`config.mk`:
```
export PLATFORM = asap7
export DESIGN_NAME = rr_mux_reg
export DESIGN_NICKNAME = d
export VERILOG_FILES = /design/src/rtl/rr_mux_reg_pkg.sv /design/src/rtl/rr_mux_reg_arbiter.sv /design/src/rtl/rr_mux_reg.sv
export SDC_FILE = /design/constraint.sdc
export NUM_CORES = 1
export LEC_CHECK = 0
export BUFFER_PORTS_ARGS = -buffer_cell BUFx2_ASAP7_75t_R
export CORE_AREA = 1 1 19.8 20
export CORNER = BC
export DETAILED_ROUTE_END_ITERATION = 6
export DIE_AREA = 0 0 20.8 21
export PLACE_DENSITY = 0.78
export SKIP_CTS_REPAIR_TIMING = 1
export SLEW_MARGIN = 20
export SYNTH_ARGS = -nofsm -noshare
export SYNTH_HDL_FRONTEND = slang
export SYNTH_SLANG_ARGS = --single-unit
```
`constraint.sdc`:
```
# times in ps, capacitances in fF
create_clock -name clk -period 760 [get_ports clk]
set_input_delay 38 -clock clk [delete_from_list [all_inputs] [get_ports clk]]
set_output_delay 38 -clock clk [all_outputs]
set_load 5 [all_outputs]
```
`src/rtl/rr_mux_reg_pkg.sv`:
```
// ---------------------------------------------------------------------------
// rr_mux_reg_pkg
// Shared definitions for the registered round-robin selection mux.
//   MODE_RR / MODE_FIXED : encodings of the 'mode' input
//   out_state_e          : state of the single output register
//   wrap_inc             : index increment that wraps at n-1 back to 0
// ---------------------------------------------------------------------------
package rr_mux_reg_pkg;

    localparam logic MODE_RR    = 1'b0;
    localparam logic MODE_FIXED = 1'b1;

    typedef enum logic {
        OUT_EMPTY = 1'b0,
        OUT_FULL  = 1'b1
    } out_state_e;

    // Wraps explicitly at n-1 so non-power-of-two channel counts never
    // step into unused index encodings.
    function automatic int wrap_inc(input int idx, input int n);
        return (idx >= n - 1) ? 0 : idx + 1;
    endfunction

endpackage

```
`src/rtl/rr_mux_reg_arbiter.sv`:
```
// ---------------------------------------------------------------------------
// rr_mux_reg_arbiter
// Purely combinational round-robin arbiter. It searches the request vector
// starting at 'ptr' and wrapping modulo NUM_IN, and grants the first
// requester found.
//   req   [NUM_IN-1:0] : per-channel request
//   ptr   [SEL_W-1:0]  : channel with highest priority this cycle
//   grant [NUM_IN-1:0] : one-hot grant, all zero when nothing requests
//   index [SEL_W-1:0]  : encoded index of the granted channel (0 if none)
// ---------------------------------------------------------------------------
module rr_mux_reg_arbiter
    import rr_mux_reg_pkg::*;
#(
    parameter  int NUM_IN = 8,
    localparam int SEL_W  = $clog2(NUM_IN)
) (
    input  logic [NUM_IN-1:0] req,
    input  logic [SEL_W-1:0]  ptr,
    output logic [NUM_IN-1:0] grant,
    output logic [SEL_W-1:0]  index
);

    // Walk the channels once, starting at the pointer. The 'found' flag
    // freezes the result on the first hit so later requesters are ignored.
    // A pointer outside 0..NUM_IN-1 cannot come from the top module, but
    // is folded back to 0 so the search stays in range.
    always_comb begin
        int  idx;
        logic found;
        grant = '0;
        index = '0;
        found = 1'b0;
        idx   = (int'(ptr) < NUM_IN) ? int'(ptr) : 0;
        for (int step = 0; step < NUM_IN; step++) begin
            if (!found && req[idx]) begin
                found      = 1'b1;
                grant[idx] = 1'b1;
                index      = SEL_W'(idx);
            end
            idx = wrap_inc(idx, NUM_IN);
        end
    end

endmodule

```
`src/rtl/rr_mux_reg.sv`:
```
// ---------------------------------------------------------------------------
// rr_mux_reg
// Parametrised N-input registered selection mux with valid/ready handshakes
// on every input channel and on the output. It selects one requesting
// channel, either round-robin or by a fixed select, captures that channel's
// data into one output register, and presents the data with its source tag.
//
// Ports:
//   clk        : clock, all state updates on the rising edge
//   rst        : synchronous reset, active low
//   in_data    : flattened inputs, channel i at [i*WIDTH +: WIDTH]
//   in_valid   : per-channel request
//   in_ready   : per-channel accept (combinational, at most one bit set)
//   mode       : 0 = round-robin, 1 = fixed select via 'sel'
//   sel        : channel used in fixed mode; values >= NUM_IN select nothing
//   out_data   : registered selected data
//   out_src    : registered index of the channel that produced out_data
//   out_valid  : output register holds valid data
//   out_ready  : downstream accept
// ---------------------------------------------------------------------------
module rr_mux_reg
    import rr_mux_reg_pkg::*;
#(
    parameter  int WIDTH  = 64,
    parameter  int NUM_IN = 8,
    localparam int SEL_W  = $clog2(NUM_IN)
) (
    input  logic                      clk,
    input  logic                      rst,
    input  logic [NUM_IN*WIDTH-1:0]   in_data,
    input  logic [NUM_IN-1:0]         in_valid,
    output logic [NUM_IN-1:0]         in_ready,
    input  logic                      mode,
    input  logic [SEL_W-1:0]          sel,
    output logic [WIDTH-1:0]          out_data,
    output logic [SEL_W-1:0]          out_src,
    output logic                      out_valid,
    input  logic                      out_ready
);

    out_state_e          state;
    logic [SEL_W-1:0]    rr_ptr;

    logic                load_en;
    logic [NUM_IN-1:0]   rr_grant;
    logic [SEL_W-1:0]    rr_index;
    logic [NUM_IN-1:0]   fixed_grant;
    logic [NUM_IN-1:0]   grant;
    logic [SEL_W-1:0]    win_idx;
    logic                transfer;
    logic [WIDTH-1:0]    chan [NUM_IN];
    logic [WIDTH-1:0]    win_data;

    // Unpack the flattened input bus so the winner can be picked by index.
    for (genvar g = 0; g < NUM_IN; g++) begin : g_unpack
        assign chan[g] = in_data[g*WIDTH +: WIDTH];
    end

    rr_mux_reg_arbiter #(
        .NUM_IN (NUM_IN)
    ) u_arbiter (
        .req   (in_valid),
        .ptr   (rr_ptr),
        .grant (rr_grant),
        .index (rr_index)
    );

    assign out_valid = (state == OUT_FULL);

    // The register can take a new word when empty, or when full and the
    // downstream side drains it in the same cycle.
    assign load_en = !out_valid || out_ready;

    // Fixed-select grant: only an in-range select whose channel is
    // requesting wins; out-of-range selects simply produce no grant.
    always_comb begin
        fixed_grant = '0;
        if (int'(sel) < NUM_IN) begin
            if (in_valid[sel]) begin
                fixed_grant[sel] = 1'b1;
            end
        end
    end

    // Mode picks which grant source is live. Because this is evaluated
    // every cycle, a mode or select change applies to the very next grant.
    always_comb begin
        grant   = rr_grant;
        win_idx = rr_index;
        if (mode == MODE_FIXED) begin
            grant   = fixed_grant;
            win_idx = sel;
        end
    end

    // No channel is accepted during reset, so a word offered in a reset
    // cycle is never consumed.
    assign in_ready = (rst && load_en) ? grant : '0;
    assign transfer = |in_ready;
    assign win_data = chan[win_idx];

    // Output register FSM and round-robin pointer. A transfer loads the
    // word and tag; a load opportunity without a winner empties the
    // register while leaving stale data/tag behind; a stalled full register
    // holds everything. Only round-robin transfers advance the pointer, to
    // the channel after the winner.
    always_ff @(posedge clk) begin
        if (!rst) begin
            state    <= OUT_EMPTY;
            out_data <= '0;
            out_src  <= '0;
            rr_ptr   <= '0;
        end else if (load_en) begin
            if (transfer) begin
                state    <= OUT_FULL;
                out_data <= win_data;
                out_src  <= win_idx;
                if (mode == MODE_RR) begin
                    rr_ptr <= SEL_W'(wrap_inc(int'(win_idx), NUM_IN));
                end
            end else begin
                state <= OUT_EMPTY;
            end
        end
    end

endmodule

```
==> impl_metrics.ini <==
[worst_setup_path]
ff2ff_path_depth = 12
r2r_slack_ps = 121
cp.arrival_ps = 687
critPathLaunchType = flip-flop
required_ps = 808
reg2reg_from = rr_ptr[1]
critical_path.endpoint = out_src[2]
cp-startpoint = rr_ptr[1]
crit_fanout = 46
r2r-end = out_src[2]
crit_type = reg2reg
cp-end-kind = flip-flop

[timing]
slew_viol_final = 0
finalHoldViolCount = 0
rsz0062_at_grt = no
max-slew-margin-rel_pct = 14.49
period_needed_ps = 638.9
fmax_mhz = 1565
finalClockSkew_ps = 2.918
worst_pin_slew_ps = 273.6
post-route-period-util_pct = 84.07
fin_tns_setup_ps = 0
setup_viol = 0

[power]
p_seq_share_pct = 10.7
leakage_uw = 0.1174
vdd_drop_max_v = 0.004346
p_sw_uw = 1382
clkPwrFrac_pct = 3.7
p_per_area_nw_per_um2 = 14360
sw_frac_of_total_pct = 49.27
p_int_uw = 1423
pwr-share-comb_pct = 85.6

[clock_network]
clock_path_buffers = 2
h-tree-depth = 3
cts_made_buffers = 9
clock_latency_ps = 49
cts_root_buffer = BUFx4
cts_tree = built
cts.sinks = 71
cts.clk_slew.worst_paths_ps = 18

[global_routing]
track_usage_pct = 15.81
grt_pass1_wl_um = 8616
globalRouteOverflowTotal = 0
grt_start_max_net_pins = 90
grt_pass1_vias = 15430

[synth]
yosysTopAreaCell = DFFHQNx1
async_reset_ff_share_pct = 0
syn_avg_cell_area_um2 = 0.1096
yosysTopAreaCellShare_pct = 13.35
yosysUniqueCellTypes = 42
ys_seq_area_share_pct = 13.35
ys.flop_type = DFFHQNx1
synth_area_um2 = 155.1
synth-warning-count = 1
syn_inst = 1415
synth_nets = 1942
synth-seq-cells = 71
synthTopCellsByArea = DFFHQNx1 13%, OA21x2 11%, AND2x2 10%

[routing]
ant_nets = 0
avgViaCountPerCell = 8.390
wl_per_cell_um = 2.942
drtIter0Drc = 650
route.vias.total = 17130
wl_um = 6004
drcViolationCount = 0
firstDrtPassIters = 4

[final_layout]
diodes = 0
n_fill_cell = 1891
final_common_cell = BUFx2
fin_nets = 2423
drive_gt1_share_pct = 58.60
area_delta_synth_final_pct = 25.96
final_cell_mix = 604 x BUFx2, 178 x AND2x2, 172 x OA21x2, 133 x AO21x1, 123 x AND3x1
fin_area_um2 = 195.4

[status]
outcome = finished, final reports clean

[floorplanning]
die_w_um = 20.80
fp.dieH_um = 21
core_um2 = 354.1
io_pins = 603
die-area_um2 = 436.8
start_util_pct = 43.80
core.rowCount = 70

[job]
cap_violations = 0

[hold_path]
hold_path_class = in2reg

[place]
hpwlAfterDp_um = 4738
gp_congestion = 0.6437
port-buffer-count = 602
placed_area_um2 = 193.1
==> power groups by stage <==
stage               Combinational [µW]  Clock (µW)  Sequential (µW)
detailed placement                2350           0              307
finish                            2400         102              301
floorplan                         2090           0              287
CTS                               2350         104              300
global route                      2460         108              303
global placement                  2330           0              306
==> metal layers <==
metal	part of all wire (%)	routed length, µm	track usage, %
M3	44	2634	29.93
M7	0	0	0
M5	7.4	442	6.489
M4	17	1048	7.513
M6	0.10	6	0.1433
M2	31	1872	33.57
==> through the flow <==
| stage | power [µW] | hold slack (ps) | util [%] | cells | setup slack, ps |
|---|---|---|---|---|---|
| final | 2806 | 10.75 | 55.17 | 2041 | 121.1 |
| after CTS | 2754 | 7.530 | 54.99 | 2039 | 151.7 |
| after global placement | 2637 | 46.45 | 54.52 | 2023 | 159.8 |
| after detailed placement | 2656 | 46.93 | 54.52 | 2023 | 147.8 |
| after global routing | 2875 | 5.597 | 55.17 | 2041 | 111.1 |
| after floorplan | 2372 | 48.33 | - | 1415 | 345.8 |
==> flip-flops by register name (all words and copies together), names as in the netlist <==
| register | cells |
|---|---|
| out_data | 64 |
| rr_ptr | 3 |
| out_src | 3 |
| out_valid | 1 |
==> synth_stat cells, types with 4 or more instances <==
| master | number |
|---|---|
| INVx1 | 110 |
| OA22x2 | 27 |
| AO221x1 | 92 |
| AOI211x1 | 34 |
| BUFx3 | 16 |
| OA31x2 | 6 |
| NAND2x1 | 25 |
| AND4x1 | 9 |
| OAI21x1 | 46 |
| AND2x2 | 178 |
| DFFHQNx1 | 71 |
| AO22x1 | 7 |
| OA21x2 | 172 |
| AOI221x1 | 15 |
| XNOR2x2 | 4 |
| AOI21x1 | 50 |
| NOR2x1 | 34 |
| AOI22x1 | 5 |
| BUFx6f | 5 |
| OR4x1 | 5 |
| AO32x1 | 6 |
| BUFx2 | 132 |
| OR3x1 | 15 |
| OR2x2 | 4 |
| OA211x2 | 60 |
| AO211x2 | 6 |
| NOR3x1 | 5 |
| AND3x1 | 123 |
| AO21x1 | 134 |
==> how the worst min path moves through the flow <==
stage,endpoint,startpoint,cells after the start
global route,out_valid,out_ready,3
finish,out_valid,out_ready,3
global placement,out_data[21],out_data[21],3
floorplan,out_valid,out_ready,2
CTS,out_valid,out_ready,3
detailed placement,out_data[21],out_data[21],3
==> cell type report <==
cell class	count	area [µm²]	share of cell area (%)
sequential	71	20.70	10.60
clock buffer	14	1.531	0.7835
clock inverter	2	0.1458	0.07462
inverter	111	4.899	2.507
multi-input combinational	1078	117.5	60.13
timing repair buffer	625	46.54	23.82
tap	140	4.082	2.089
==> cells by family after synthesis <==
kind of cell    after synthesis  synth area share, %
compound gates              666                51.57
xor+xnor                      6               0.6204
buf+inv                     266                10.98
flops                        71                13.35
simple gates                406                23.48
==> worst max-delay path, cell delays in order (launching register included) <==
cell and delay [ps]:
DFFHQNx1 101, INVx4 34, AOI21x1 32, AOI22x1 31, AOI211x1 74, AND4x2 47, AO222x2 34, OA31x2 19
OR4x1 27, OR4x2 73, BUFx6f 46, AND2x2 35, OA21x2 17
Note: power is estimated with default switching activity, not from simulation.
